[config.mk]
export PLATFORM = ihp-sg13g2
export DESIGN_NAME = seat_lookup
export DESIGN_NICKNAME = d
export VERILOG_FILES = /design/src/rtl/seat_lookup.sv
export SDC_FILE = /design/constraint.sdc
export NUM_CORES = 1
export LEC_CHECK = 0
export ABC_AREA = 1
export BUFFER_PORTS_ARGS = -buffer_cell sg13g2_buf_2
export CAP_MARGIN = 5
export CELL_PAD_IN_SITES_DETAIL_PLACEMENT = 1
export CELL_PAD_IN_SITES_GLOBAL_PLACEMENT = 2
export CORE_MARGIN = 30
export CORE_UTILIZATION = 34
export CTS_CLUSTER_SIZE = 4
export DETAILED_ROUTE_END_ITERATION = 6
export HOLD_SLACK_MARGIN = 0.05
export MAX_ROUTING_LAYER = Metal4
export PLACE_DENSITY_LB_ADDON = 0.2
export SLEW_MARGIN = 20
export SYNTH_ARGS = -nofsm -noshare
export SYNTH_HDL_FRONTEND = slang
export SYNTH_SLANG_ARGS = --single-unit
[constraint.sdc]
create_clock -name clk -period 2.1 [get_ports clk]
set_clock_uncertainty 0.1 [all_clocks]
set_input_delay 0.315 -clock clk [delete_from_list [all_inputs] [get_ports clk]]
set_output_delay 0.315 -clock clk [all_outputs]
set_load 0.05 [all_outputs]
[src/rtl/seat_lookup.sv]
// Seat table lookup: scans the table through a synchronous read port and
// reports the lowest seat whose entry equals the query (0 queries the first free seat).
module seat_lookup #(
  parameter int SEATS  = 32,
  parameter int SEAT_W = 5,
  parameter int ID_W   = 32
) (
  input  logic              clk,
  input  logic              reset,
  input  logic              start,
  input  logic [ID_W-1:0]   query_id,
  output logic              rd_en,
  output logic [SEAT_W-1:0] rd_addr,
  input  logic [ID_W-1:0]   rd_data,
  output logic              busy,
  output logic              done,
  output logic              found,
  output logic [SEAT_W-1:0] seat_no
);

  typedef enum logic [1:0] {
    IDLE  = 2'd0,
    SCAN  = 2'd1,
    DRAIN = 2'd2
  } state_t;

  localparam logic [SEAT_W-1:0] LAST_SEAT = SEAT_W'(SEATS - 1);

  state_t            state_r, state_s;
  logic [ID_W-1:0]   query_r, query_s;
  logic              rd_en_r, rd_en_s;
  logic [SEAT_W-1:0] rd_addr_r, rd_addr_s;
  logic              busy_r, busy_s;
  logic              done_r, done_s;
  logic              found_r, found_s;
  logic [SEAT_W-1:0] seat_no_r, seat_no_s;
  // compare stage: address whose data is on rd_data this cycle
  logic              cmp_valid_r, cmp_valid_s;
  logic [SEAT_W-1:0] cmp_addr_r, cmp_addr_s;
  logic              match_s;

  assign match_s = cmp_valid_r && (rd_data == query_r);

  // State and output registers
  always_ff @(posedge clk or posedge reset) begin
    if (reset) begin
      state_r     <= IDLE;
      query_r     <= '0;
      rd_en_r     <= 1'b0;
      rd_addr_r   <= '0;
      busy_r      <= 1'b0;
      done_r      <= 1'b0;
      found_r     <= 1'b0;
      seat_no_r   <= '0;
      cmp_valid_r <= 1'b0;
      cmp_addr_r  <= '0;
    end else begin
      state_r     <= state_s;
      query_r     <= query_s;
      rd_en_r     <= rd_en_s;
      rd_addr_r   <= rd_addr_s;
      busy_r      <= busy_s;
      done_r      <= done_s;
      found_r     <= found_s;
      seat_no_r   <= seat_no_s;
      cmp_valid_r <= cmp_valid_s;
      cmp_addr_r  <= cmp_addr_s;
    end
  end

  // Next-state logic
  always_comb begin
    state_s = state_r;
    case (state_r)
      IDLE: begin
        if (start) begin
          state_s = SCAN;
        end else begin
          state_s = IDLE;
        end
      end
      SCAN: begin
        if (match_s) begin
          state_s = IDLE;
        end else if (rd_addr_r == LAST_SEAT) begin
          state_s = DRAIN;
        end else begin
          state_s = SCAN;
        end
      end
      DRAIN: begin
        state_s = IDLE;
      end
      default: begin
        state_s = IDLE;
      end
    endcase
  end

  // Next values of the registered outputs and compare pipeline
  always_comb begin
    query_s     = query_r;
    rd_en_s     = rd_en_r;
    rd_addr_s   = rd_addr_r;
    busy_s      = busy_r;
    done_s      = 1'b0;
    found_s     = found_r;
    seat_no_s   = seat_no_r;
    cmp_valid_s = 1'b0;
    cmp_addr_s  = rd_addr_r;
    case (state_r)
      IDLE: begin
        if (start) begin
          query_s   = query_id;
          rd_en_s   = 1'b1;
          rd_addr_s = '0;
          busy_s    = 1'b1;
          found_s   = 1'b0;
          seat_no_s = '0;
        end else begin
          rd_en_s   = 1'b0;
        end
      end
      SCAN: begin
        if (match_s) begin
          // the read issued this cycle is dropped; a lower seat already matched
          found_s   = 1'b1;
          seat_no_s = cmp_addr_r;
          done_s    = 1'b1;
          busy_s    = 1'b0;
          rd_en_s   = 1'b0;
        end else if (rd_addr_r == LAST_SEAT) begin
          rd_en_s     = 1'b0;
          cmp_valid_s = rd_en_r;
        end else begin
          rd_addr_s   = rd_addr_r + SEAT_W'(1);
          cmp_valid_s = rd_en_r;
        end
      end
      DRAIN: begin
        // only the last seat's compare is outstanding here
        found_s   = match_s;
        seat_no_s = match_s ? cmp_addr_r : '0;
        done_s    = 1'b1;
        busy_s    = 1'b0;
        rd_en_s   = 1'b0;
      end
      default: begin
        rd_en_s = 1'b0;
        busy_s  = 1'b0;
      end
    endcase
  end

  assign rd_en   = rd_en_r;
  assign rd_addr = rd_addr_r;
  assign busy    = busy_r;
  assign done    = done_r;
  assign found   = found_r;
  assign seat_no = seat_no_r;

endmodule

* Word level (Yosys, flattened, before mapping)
Cells that the tools add are included.
** Word-level totals
- Register bits after elaboration :: 54
- Bits in latches :: 0
- Memory bits (writable) :: 0
- Bits in read-only memories :: 0
- Word-level logic and storage cells :: 53
- Memories :: 0
** Operators by class
- Add/subtract/negate cells :: 1
- $mul :: 0
- Div/mod/pow operators :: 0
- Order comparisons :: 0
- Equal/unequal tests :: 9
- Shift operators :: 0
- Multiplexer cells :: 25
- Bitwise operators :: 0
- Reduce and logical (&&, ||, !) cells :: 8
** Operators by type and width (count)
- 32-bit == test :: 1
- 5-bit 2-to-1 mux :: 5
- 5-bit one-hot mux with 3 select lines :: 1
- 1-bit 2-to-1 mux :: 11
- 5-bit one-hot mux with 2 select lines :: 1
- 2-bit inequality test (second input constant) :: 4
- 1-bit one-hot mux with 2 select lines :: 3
- 5-bit by 1-bit adder with 5-bit output (second input constant) :: 1
- 5-bit == test (second input constant) :: 1
- 2-bit 2-to-1 mux :: 2
- 2-bit one-hot mux with 2 select lines :: 1
- 2-bit AND reduction :: 2
- 4-bit AND reduction :: 1
- 3-bit inequality test (second input constant) :: 1
- 1-bit one-hot mux with 3 select lines :: 1
- 3-bit AND reduction :: 1
- 3-bit nonzero test :: 1
- 2-bit by 1-bit == test with 1-bit output (second input constant) :: 1
- 2-bit == test (second input constant) :: 1
- 2-bit logical NOT :: 1
- 2-bit nonzero test :: 1
- 1-bit logical AND :: 1

* Depth between registers and ports, before layout
Gate-level depths: netlist of the first run.
- Depth in word-level cells :: 4
- Depth in mapped cells :: 14
- Depth with buffers taken out :: 13

* Least setup slack after synthesis of the first run
OpenSTA, ideal clock, no wires.
- Kind :: in2reg
- From :: input rd_data[21]
- To :: register found_r (netlist: found)
- Data arrival time :: 1061 ps
- Path slack :: 821 ps
- Stages on the path :: 12
- Cells stage by stage :: inv_2 -> nand2_1 -> nand2_2 -> nor2_2 -> nand2_1 -> nor2_2 -> nand3_1 -> nor2_2 -> nor2_2 -> nor3_2 -> nand2b_1 -> nand2_1
** On the way
- Longest elaborated chain between the ends :: 4
** RTL lines
- start, declared :: RTL line 14 : input logic [ID_W-1:0] rd_data,
- 32-bit == test (*) :: RTL line 42 : assign match_s = cmp_valid_r && (rd_data == query_r);
- 1-bit logical AND (*) :: RTL line 42
- 2-bit inequality test (no source line)
- 3-bit AND reduction (no source line)
- end signal, assigned :: RTL line 64 : found_r <= found_s;
- end, declared :: RTL line 35 : logic found_r, found_s;
Every way passes the cells marked *; elsewhere a longest branch is shown, timed or not.
A chain may end at the register's enable or synchronous reset.

* Worst setup path in the final report of the first run
- From :: register query_r[14]
- To :: register rd_addr_r[1] (netlist: rd_addr[1])
** On the way
- Longest elaborated chain between the ends :: 4
** RTL lines
- start, declared :: RTL line 30 : logic [ID_W-1:0] query_r, query_s;
- start signal, assigned :: RTL line 59 : query_r <= query_s;
- 32-bit == test :: RTL line 42
- 1-bit logical AND :: RTL line 42
- 2-bit inequality test (no source line)
- 4-bit AND reduction (no source line)
- end signal, assigned :: RTL line 61 : rd_addr_r <= rd_addr_s;
- end, declared :: RTL line 32 : logic [SEAT_W-1:0] rd_addr_r, rd_addr_s;
Every way passes these cells.

==> qor.csv, run 1 <==
stage,metric,value,unit
cts,Resize count post-CTS,0,
global_routing,GRT busiest layer,Metal2,
drt,vias,2183,
cts,Setup Buffers After CTS,0,
floorplanning,Die ar.,33050,µm²
timing,actual slew at the worst max-slew pin,0.2710,ns
global_routing,Metal4 Use GR,0,
global_routing,GR Layer Usage Metal2,0.1158,
placement,GP Congestion,0.6434,
cts,Num CTS Buffers,9,
timing,Slew Limit Fails,0,
power_and_ir_drop,maximum VDD drop,0.007313,V
floorplanning,core area,14690,µm²
critical_path,crit-path cells,inv_2 > nand2_1 > nand3_1 > nor3_1 > nand3_1 > nor2_2 > nor2_2 > nand2b_2 > buf_1 > nand2b_1 > nand2_1,
placement,Place WS,0.4779,ns
synth,Synth cell types,21,
synth,synthesized instance count,323,
critical_path,CP Capture Type,flop,
critical_path,Worst Path Required,2.12,ns
global_routing,Total Routing Usage GR,0.06543,
timing,pins over their fanout limit,0,
placement,Placed Area,5842,µm²
placement,DP Wirelength,9.433,mm
timing,min cycle time layout,1.447,ns
placement,Placed Cells incl. Taps,414,
timing,Max-slew headroom,0.8919,
cells_and_area,P&R area growth vs syn,18.63,%
cells_and_area,fin util,0.4074,
timing,RSZ-0062 raised after global routing,no,
global_routing,initial antenna violation count,0,
floorplanning,Row Count,32,
synth,Synth Cell Area,5044,µm²
cells_and_area,share of layout cells above drive strength 1,0.3318,
cells_and_area,NumNets Final,492,
status,status,finished clean,
global_routing,wire length of the first global-routing pass,17.20,mm
critical_path,crit path DAT,1.46,ns
critical_path,CP max-delay cell,dfrbpq_1,
floorplanning,I/O pin count,81,
timing,Setup WS post-layout,0.6527,ns
synth,syn nets,390,
cts,clk slew on worst S/H paths,0.05,ns
drt,DRC violations left,0,
job,max-cap violations,0,
synth,Synth Register Bits,54,
critical_path,critical path type,reg -> reg,
cells_and_area,Final Non-Filler Cells,425,
timing,final hold viol count,0,
timing,post-route clock period utilization,0.6892,
synth,sequential-to-total area share from yosys stat,0.5245,
cts,Worst-Skew Late Latency,0.24,ns
placement,# port buffers,80,
drt,final WL,11.19,mm
floorplanning,Starting Density,0.3434,
drt,Avg WL per Cell,26.32,µm
cells_and_area,diode count,0,
global_routing,global route overflow,0,
global_routing,largest net degree at the start of global routing,9,
cts,Longest Clk Path Bufs,2,
floorplanning,Die X-Extent,181.8,µm
floorplanning,tap cells,0,
power_and_ir_drop,Static Leak,535.3,nW
drt,Pre-antenna DRT Iters,4,
cts,htree depth,3,
synth,Synth Warn #,1,
critical_path,"Max FO, Critical Path",8,
hold_path,HP Class,in -> reg,
cells_and_area,final instance area,5984,µm²
drt,via density per instance,5.136,
power_and_ir_drop,Power Dens Cells,620.6,nW/µm²
cts,CTS Sinks,54,
critical_path,Critical Path Source Type,flop,
cts,CTS tree,done,
synth,Synth Area per Inst,15.62,µm²
drt,DRT iter0 DRCs,63,
timing,WHS,0.1514,ns
global_routing,vias in the first global route,2519,
timing,# setup viols final,0,
global_routing,grt Metal3 use,0.07720,
drt,Post-DRT Antenna Nets,0,
timing,fmax,0.6909,GHz
critical_path,Buf/Inv on CP,2,
timing,Setup TNS,0,ns
critical_path,CP top delay family,simple AND/OR/NAND/NOR gates,
floorplanning,Die Y,181.8,µm
critical_path,Worst path max stage delay,0.20,ns
cts,clock root buffer master,buf_4,
cts,CTS Hold Bufs,0,
power_and_ir_drop,Overall Power,3.714,mW
[where the power goes]
group	switching [mW]	internal, mW
clock	0.223	0.161
sequential	0.187	2.01
combinational	0.637	0.489
total	1.05	2.67
[registers in the layout (all words and copies together), names as in the netlist, 2 cells and up]
register / count
rd_addr: 5
cmp_addr_r: 5
query_r: 32
seat_no: 5
state_r: 2
[cells in the final DEF (no fill, tap or decap), drive strengths merged, types with 6 or more instances in the layout]
| master | synthesis | final |
|---|---|---|
| buf | 8 | 108 |
| nand2 | 86 | 86 |
| dfrbpq | 54 | 54 |
| inv | 41 | 43 |
| nor2 | 42 | 42 |
| a21oi | 19 | 19 |
| mux2 | 15 | 15 |
| nand2b | 13 | 13 |
| nand3 | 11 | 11 |
| nor2b | 11 | 11 |
| o21ai | 7 | 7 |
| xnor2 | 6 | 6 |
[tightest hold or removal path: stages]
cell,delay (ns)
buf_2,0.06
nor2_1,0.06
a21oi_1,0.03
[worst paths after layout]
check | from | to | slack (ns) | depth (start not counted)
setup / recovery | query_r[14]$_DFFE_PP0P_ | rd_addr[1]$_DFFE_PP0P_ | 0.65 | 11
hold / removal | query_id[29] | query_r[29]$_DFFE_PP0P_ | 0.15 | 3
setup reg to reg | query_r[14]$_DFFE_PP0P_ | rd_addr[1]$_DFFE_PP0P_ | 0.65 | 11
hold reg to reg | rd_addr[2]$_DFFE_PP0P_ | cmp_addr_r[2]$_DFF_PP0_ | 0.16 | 0
max in group asynchronous | reset | query_r[8]$_DFFE_PP0P_ | 1.17 | 4
min in group asynchronous | reset | query_r[6]$_DFFE_PP0P_ | 0.26 | 2
[kinds of logic (layout without fill, tap and decap cells)]
kind of cell / count (synthesis) / after routing / synth area share
flops: 54 / 54 / 0.5245
mux: 15 / 15 / 0.05396
xor+xnor: 11 / 11 / 0.03165
buf+inv: 49 / 151 / 0.06799
simple gates: 168 / 168 / 0.2752
compound gates: 26 / 26 / 0.04676
[area by class of cell]
class | count | area [µm²]
Timing Repair Buffer | 99 | 872.7
Clock inverter | 2 | 10.89
Multi-Input combinational cell | 220 | 2056
Fill cell | 1064 | 8705
Clock buffer | 9 | 130.6
Inverter | 41 | 268.5
Sequential cell | 54 | 2645
[per-layer routing]
layer / vias up / wire length (µm) / part of all wire
Metal5: - / 0 / 0
Metal4: 0 / 39 / 0.0035
Metal3: 5 / 5040 / 0.45
Metal2: 935 / 6108 / 0.55
Metal1: 1243 / - / -
[cells in the mapped netlist]
| cell type | number | area [µm²] |
|---|---|---|
| o21ai_1 | 7 | 63.50 |
| nor2_2 | 7 | 76.20 |
| nor2_1 | 35 | 254.0 |
| nor2b_1 | 8 | 72.58 |
| nand3_1 | 11 | 99.79 |
| nor2b_2 | 3 | 38.10 |
| inv_1 | 16 | 87.09 |
| xnor2_1 | 6 | 87.09 |
| a21oi_1 | 19 | 172.4 |
| nor3_2 | 1 | 16.33 |
| dfrbpq_1 | 54 | 2645 |
| mux2_1 | 15 | 272.2 |
| nand2b_1 | 12 | 108.9 |
| buf_1 | 7 | 50.80 |
| nand2_1 | 73 | 529.8 |
| buf_8 | 1 | 23.59 |
| xor2_1 | 5 | 72.58 |
| nor3_1 | 4 | 36.29 |
| nand2b_2 | 1 | 14.52 |
| nand2_2 | 13 | 141.5 |
| inv_2 | 25 | 181.4 |
No activity file was read; power rests on OpenSTA's default activity.
==> run 2: changes to the inputs <==
Settings changed: ABC_AREA 1 to 0, CORE_UTILIZATION 34 to 36.
Clock period 2.1 ns to 1.4 ns, I/O delays scaled along.
==> run 2 against run 1 <==
Compared with the run above: the flow now finishes with violations (setup timing); clock power is 46% higher; sequential share of layout area is 3.1 points lower; combinational power is 39% higher; utilization is 8.4 points higher; cell count is 8.2% lower; critical path depth is 4 lower; non-clock buffer count is 50 higher; total power is 45% higher; sequential power is 49% higher; worst setup slack worse by 0.68 ns; area after synthesis is 3.7% lower; design area is 7.7% higher; critical path type unchanged; largest power group unchanged; highest routed layer unchanged.
==> qor.csv, run 2 <==
stage,metric,value,unit
cells_and_area,share of layout cells above drive strength 1,0.3026,
cts,Num CTS Buffers,9,
hold_path,hold path startpoint,query_id[16],
cts,Worst-Skew Late Latency,0.23,ns
timing,RSZ-0062 raised after global routing,yes,
timing,min cycle time layout,1.423,ns
cells_and_area,NumNets Final,457,
floorplanning,tap cells,0,
cells_and_area,max reg flops,32,
synth,cell with the most instances after synthesis,dfrbpq_1,
cells_and_area,most frequent cells in the layout,"buf_2, dfrbpq_1, buf_1, mux2_1, xnor2_1",
floorplanning,Die ar.,31040,µm²
cells_and_area,register area,2651,µm²
cells_and_area,final instance area,6447,µm²
timing,Max-slew headroom,0.8776,
job,max-cap violations,0,
drt,DRC violations left,0,
cts,clock root buffer master,buf_4,
timing,post-route clock period utilization,1.017,
timing,WHS,0.06771,ns
cells_and_area,Final Non-Filler Cells,390,
drt,Pre-antenna DRT Iters,4,
global_routing,largest net degree at the start of global routing,9,
drt,Post-DRT Antenna Nets,0,
critical_path,Critical Path Source Type,flop,
floorplanning,Die X-Extent,176.2,µm
cts,htree depth,3,
timing,fmax,0.7026,GHz
critical_path,RR Endpoint,seat_no[1]$_DFFE_PP0P_,
power_and_ir_drop,Overall Power,5.399,mW
floorplanning,Die Y,176.2,µm
critical_path,r2r startpoint,query_r[15]$_DFFE_PP0P_,
hold_path,Min-Delay Endpoint,query_r[16]$_DFFE_PP0P_,
drt,Avg WL per Cell,29.07,µm
cells_and_area,fin util,0.4914,
cells_and_area,multi-input logic area,2107,µm²
global_routing,wire length of the first global-routing pass,16.64,mm
cells_and_area,Top reg by flops,query_r,
drt,via density per instance,5.474,
placement,Place WS,-0.1194,ns
drt,WL Metal2,6.238,mm
timing,Setup WS post-layout,-0.02325,ns
cells_and_area,filler cell count in the final layout,886,
drt,Metal3 routed WL,5.075,mm
critical_path,CP Capture Type,flop,
synth,Synth Cell Area,4859,µm²
hold_path,HP Class,in -> reg,
timing,pins over their fanout limit,0,
synth,post-synth top area share,0.5444,
floorplanning,I/O pin count,81,
status,status,"finished, violations left",
power_and_ir_drop,maximum VDD drop,0.007752,V
cts,CTS Sinks,54,
synth,ranking of synthesized cells by area,"dfrbpq_1, mux2_1, xnor2_1",
global_routing,vias in the first global route,2414,
synth,Synth Register Bits,54,
critical_path,R2R depth,7,
cells_and_area,diode count,0,
placement,GP Congestion,0.6605,
timing,Slew Limit Fails,0,
hold_path,Hold Path Depth,2,
placement,# port buffers,80,
timing,# setup viols final,4,
synth,Synth Area per Inst,20.33,µm²
synth,syn nets,306,
synth,Synth cell types,28,
cts,Longest Clk Path Bufs,2,
placement,Placed Cells incl. Taps,350,
power_and_ir_drop,Power Dens Cells,837.5,nW/µm²
timing,actual slew at the worst max-slew pin,0.3068,ns
synth,ys flop type,dfrbpq_1,
critical_path,r2r setup slk,-0.02,ns
synth,biggest area consumer among synthesized cells,dfrbpq_1,
critical_path,"Max FO, Critical Path",6,
power_and_ir_drop,Static Leak,425.3,nW
cts,CTS tree,done,
synth,Synth Warn #,1,
critical_path,crit path DAT,1.44,ns
floorplanning,Starting Density,0.3704,
drt,final WL,11.34,mm
critical_path,Worst Path Required,1.41,ns
critical_path,crit path launch,query_r[15]$_DFFE_PP0P_,
drt,DRT iter0 DRCs,71,
critical_path,critical path type,reg -> reg,
global_routing,Total Routing Usage GR,0.06822,
synth,Commonest cells post-synth,"dfrbpq_1, mux2_1, xnor2_1, nand2_1, nand3_1",
placement,Placed Area,5786,µm²
drt,vias,2135,
drt,Metal4 wire len,24,µm
floorplanning,core area,13120,µm²
cells_and_area,"commonest non-fill, non-tap cell in the layout",buf_2,
global_routing,initial antenna violation count,0,
status,violated checks,setup timing,
cells_and_area,P&R area growth vs syn,32.67,%
synth,synthesized instance count,239,
timing,final hold viol count,0,
cts,clk slew on worst S/H paths,0.05,ns
floorplanning,Row Count,30,
timing,Setup TNS,-0.07354,ns
synth,sequential-to-total area share from yosys stat,0.5444,
placement,DP Wirelength,9.111,mm
global_routing,global route overflow,0,
run 2: cell count changes after synthesis, moves of 6 or more:
cell / previous run / this run
a21oi_1: 19 / 2
inv_1: 16 / 7
inv_2: 25 / 0
mux2_1: 15 / 32
nand2_1: 73 / 19
nand2_2: 13 / 0
nand3_1: 11 / 17
nand4_1: 0 / 12
nor2_1: 35 / 4
nor2_2: 7 / 0
xnor2_1: 6 / 23
run 2: cells by family (layout without fill, tap and decap cells):
family | count (synthesis) | count (layout) | share of synthesized area
multiplexers | 37 | 37 | 0.1400
buffers and inverters | 16 | 167 | 0.03323
flip-flops | 54 | 54 | 0.5444
XOR/XNOR | 27 | 27 | 0.08066
AO/OA/AOI/OAI | 17 | 17 | 0.03470
AND/OR/NAND/NOR | 88 | 88 | 0.1669
run 2: worst max-delay path by stage:
stage / end / slack [ns] / cells past startpoint
2_1_floorplan: found$_DFFE_PP0P_ / 0.16 / 8
3_3_place_gp: seat_no[1]$_DFFE_PP0P_ / -0.08 / 8
3_5_place_dp: seat_no[0]$_DFFE_PP0P_ / -0.12 / 9
4_1_cts: seat_no[2]$_DFFE_PP0P_ / -0.03 / 7
5_1_grt: rd_addr[1]$_DFFE_PP0P_ / -0.09 / 7
6_report: seat_no[1]$_DFFE_PP0P_ / -0.02 / 7
run 2: layout make-up:
cell class,count,share of cell area
inverters,7,0.006192
flip-flops and latches,54,0.4112
repair buffers,149,0.2339
clock inverters,2,0.001689
clock buffers,9,0.02026
multi-input cells,169,0.3268
run 2: repair_timing:
action	in CTS	in global routing
endpoints found under the setup margin	6	17
setup buffers	2	6
resized for setup	6	11
endpoints found under the hold margin	0	21
gates cloned	0	0
hold buffers	0	21
pin swaps	7	7
run 2: report_power, final:
group          internal (mW)  switching, mW
clock network          0.242          0.320
registers               2.97          0.299
logic                  0.848          0.718
run 2: metal layers:
metal / part of all wire / vias up / global-route usage
Metal5: 0 / - / -
Metal4: 0.0021 / 0 / 0
Metal3: 0.45 / 10 / 0.08031
Metal2: 0.55 / 943 / 0.1209
Metal1: - / 1182 / -
run 2: worst max-delay path: stages (launching register included):
cell	delay, ns
dfrbpq_1	0.20
xnor2_1	0.15
nand4_1	0.18
nor4_2	0.13
and4_2	0.23
buf_8	0.10
mux2_2	0.18
nand3_1	0.04
==> run 3: changes to the inputs <==
Settings changed: CORE_ASPECT_RATIO set to 0.6.
==> run 3 against run 2 <==
Compared with the run above: total power rose by 6.7%; fmax fell by 0.72%; highest routed layer unchanged; sequential power barely moved; sequential share of layout area up 0.98 points; critical endpoint is now seat_no[0]$_DFFE_PP0P_; global-route usage up 0.34 points; the flow still finishes with violations (setup timing).
==> qor.csv, run 3 (synthesis results as in run 2) <==
stage,metric,value,unit
status,status,"finished, violations left",
status,violated checks,setup timing,
power_and_ir_drop,Reg power frac,0.574,
cells_and_area,Top reg by flops,query_r,
floorplanning,Starting Density,0.3744,
placement,DP Wirelength,9.701,mm
power_and_ir_drop,Net Switching,1.441,mW
floorplanning,core area,12980,µm²
floorplanning,I/O pin count,81,
global_routing,vias in the first global route,2546,
timing,actual slew at the worst max-slew pin,0.2876,ns
power_and_ir_drop,Overall Power,5.760,mW
drt,via density per instance,5.641,
power_and_ir_drop,clock share of power,0.147,
timing,post-route clock period utilization,1.024,
cts,CTS tree,done,
timing,fmax,0.6976,GHz
timing,min cycle time layout,1.434,ns
cells_and_area,share of layout cells above drive strength 1,0.3281,
cells_and_area,filler cell count in the final layout,864,
power_and_ir_drop,internal power,4.319,mW
drt,DRC violations left,0,
global_routing,wire length of the first global-routing pass,17.81,mm
global_routing,largest net degree at the start of global routing,9,
drt,Post-DRT Antenna Nets,0,
floorplanning,Die Y,150.0,µm
hold_path,HP Class,in -> reg,
power_and_ir_drop,Sw Share,0.2502,
floorplanning,tap cells,0,
cts,Num CTS Buffers,9,
power_and_ir_drop,combinational share of power,0.279,
timing,pins over their fanout limit,0,
critical_path,critical path type,reg -> reg,
cts,clock root buffer master,buf_8,
placement,Place WS,-0.1595,ns
timing,final hold viol count,0,
job,max-cap violations,0,
drt,final WL,11.96,mm
timing,Setup WS post-layout,-0.03352,ns
placement,Placed Cells incl. Taps,361,
cts,Longest Clk Path Bufs,2,
cts,CTS Sinks,54,
cts,htree depth,3,
cells_and_area,"commonest non-fill, non-tap cell in the layout",buf_2,
global_routing,initial antenna violation count,0,
global_routing,global route overflow,0,
cells_and_area,most frequent cells in the layout,"buf_2, buf_1, dfrbpq_1, mux2_1, xnor2_1",
timing,Max-slew headroom,0.8853,
cts,CTS Hold Bufs,0,
critical_path,CP top delay family,simple AND/OR/NAND/NOR gates,
timing,Slew Limit Fails,0,
floorplanning,Die ar.,31500,µm²
cts,clk slew on worst S/H paths,0.03,ns
timing,RSZ-0062 raised after global routing,yes,
cells_and_area,diode count,0,
cells_and_area,NumNets Final,451,
power_and_ir_drop,Power Dens Cells,911.8,nW/µm²
critical_path,CP max-delay cell,and4_2,
placement,Placed Area,5866,µm²
critical_path,Worst Path Required,1.36,ns
global_routing,Total Routing Usage GR,0.07160,
drt,Avg WL per Cell,31.13,µm
timing,Setup TNS,-0.04458,ns
cells_and_area,final instance area,6318,µm²
critical_path,Worst path max stage delay,0.25,ns
critical_path,CP Capture Type,flop,
placement,# port buffers,80,
cells_and_area,fin util,0.4868,
timing,# setup viols final,3,
critical_path,crit path DAT,1.39,ns
cts,Worst-Skew Late Latency,0.18,ns
critical_path,r2r setup slk,-0.03,ns
critical_path,"Max FO, Critical Path",5,
drt,DRT iter0 DRCs,75,
cells_and_area,max reg flops,32,
placement,GP Congestion,0.6515,
cells_and_area,P&R area growth vs syn,30.02,%
drt,Pre-antenna DRT Iters,4,
floorplanning,Row Count,23,
critical_path,Critical Path Source Type,flop,
power_and_ir_drop,Static Leak,424.9,nW
cells_and_area,Final Non-Filler Cells,384,
power_and_ir_drop,maximum VDD drop,0.009687,V
critical_path,crit-path cells,xnor2_1 > nand4_1 > nor3_2 > and4_2 > buf_1 > buf_8 > mux2_2 > nand3_1,
floorplanning,Die X-Extent,210.0,µm
timing,WHS,0.1228,ns
drt,vias,2166,
critical_path,Buf/Inv on CP,2,
==> run 3: cell types whose count changed in the layout (fill, tap and decap cells not counted), sizes merged <==
cell,previous run,this run
buf,137,152
dlygate4sd3,21,0
==> run 3: power by group through the flow <==
stage	logic (mW)	clock network, mW	registers, mW
after floorplan	0.937	0	3.35
after global placement	1.53	0	3.30
after detailed placement	1.56	0	3.31
after CTS	1.59	0.876	3.30
after global routing	1.78	0.926	3.37
final	1.61	0.848	3.30
==> run 3: area by class of cell <==
type	count	area [µm²]	area share
Clock buffer	9	212.3	0.03360
Multi-Input combinational cell	169	2110	0.3340
Timing Repair Buffer	143	1285	0.2033
Sequential cell	54	2660	0.4210
Clock inverter	2	10.89	0.001723
Inverter	7	39.92	0.006318
==> run 3: timing repair <==
item,in CTS,in global routing
pin swaps,8,14
setup buffers,6,8
endpoints found under the setup margin,8,17
resized for setup,8,17
==> run 3: worst register-to-register path: cells and delay by family (launching register included) <==
kind	cells	stage delay (ns)
XOR/XNOR	1	0.10
multiplexers	1	0.17
buffers and inverters	2	0.18
AND/OR/NAND/NOR	4	0.58
flip-flops	1	0.19
==> run 3: worst paths after layout <==
check	startpoint	to	depth (start not counted)
hold reg to reg	rd_addr[4]$_DFFE_PP0P_	cmp_addr_r[4]$_DFF_PP0_	0
min in group asynchronous	reset	query_r[7]$_DFFE_PP0P_	2
hold / removal	query_id[10]	query_r[10]$_DFFE_PP0P_	2
max in group asynchronous	reset	query_r[14]$_DFFE_PP0P_	4
setup / recovery	query_r[20]$_DFFE_PP0P_	seat_no[0]$_DFFE_PP0P_	8
setup reg to reg	query_r[20]$_DFFE_PP0P_	seat_no[0]$_DFFE_PP0P_	8
==> run 3: routing by layer <==
layer | global-route usage | vias up | wire (µm)
Metal1 | - | 1175 | -
Metal2 | 0.1194 | 979 | 6122
Metal3 | 0.08962 | 12 | 5778
Metal4 | 0 | 0 | 55
Metal5 | - | - | 0
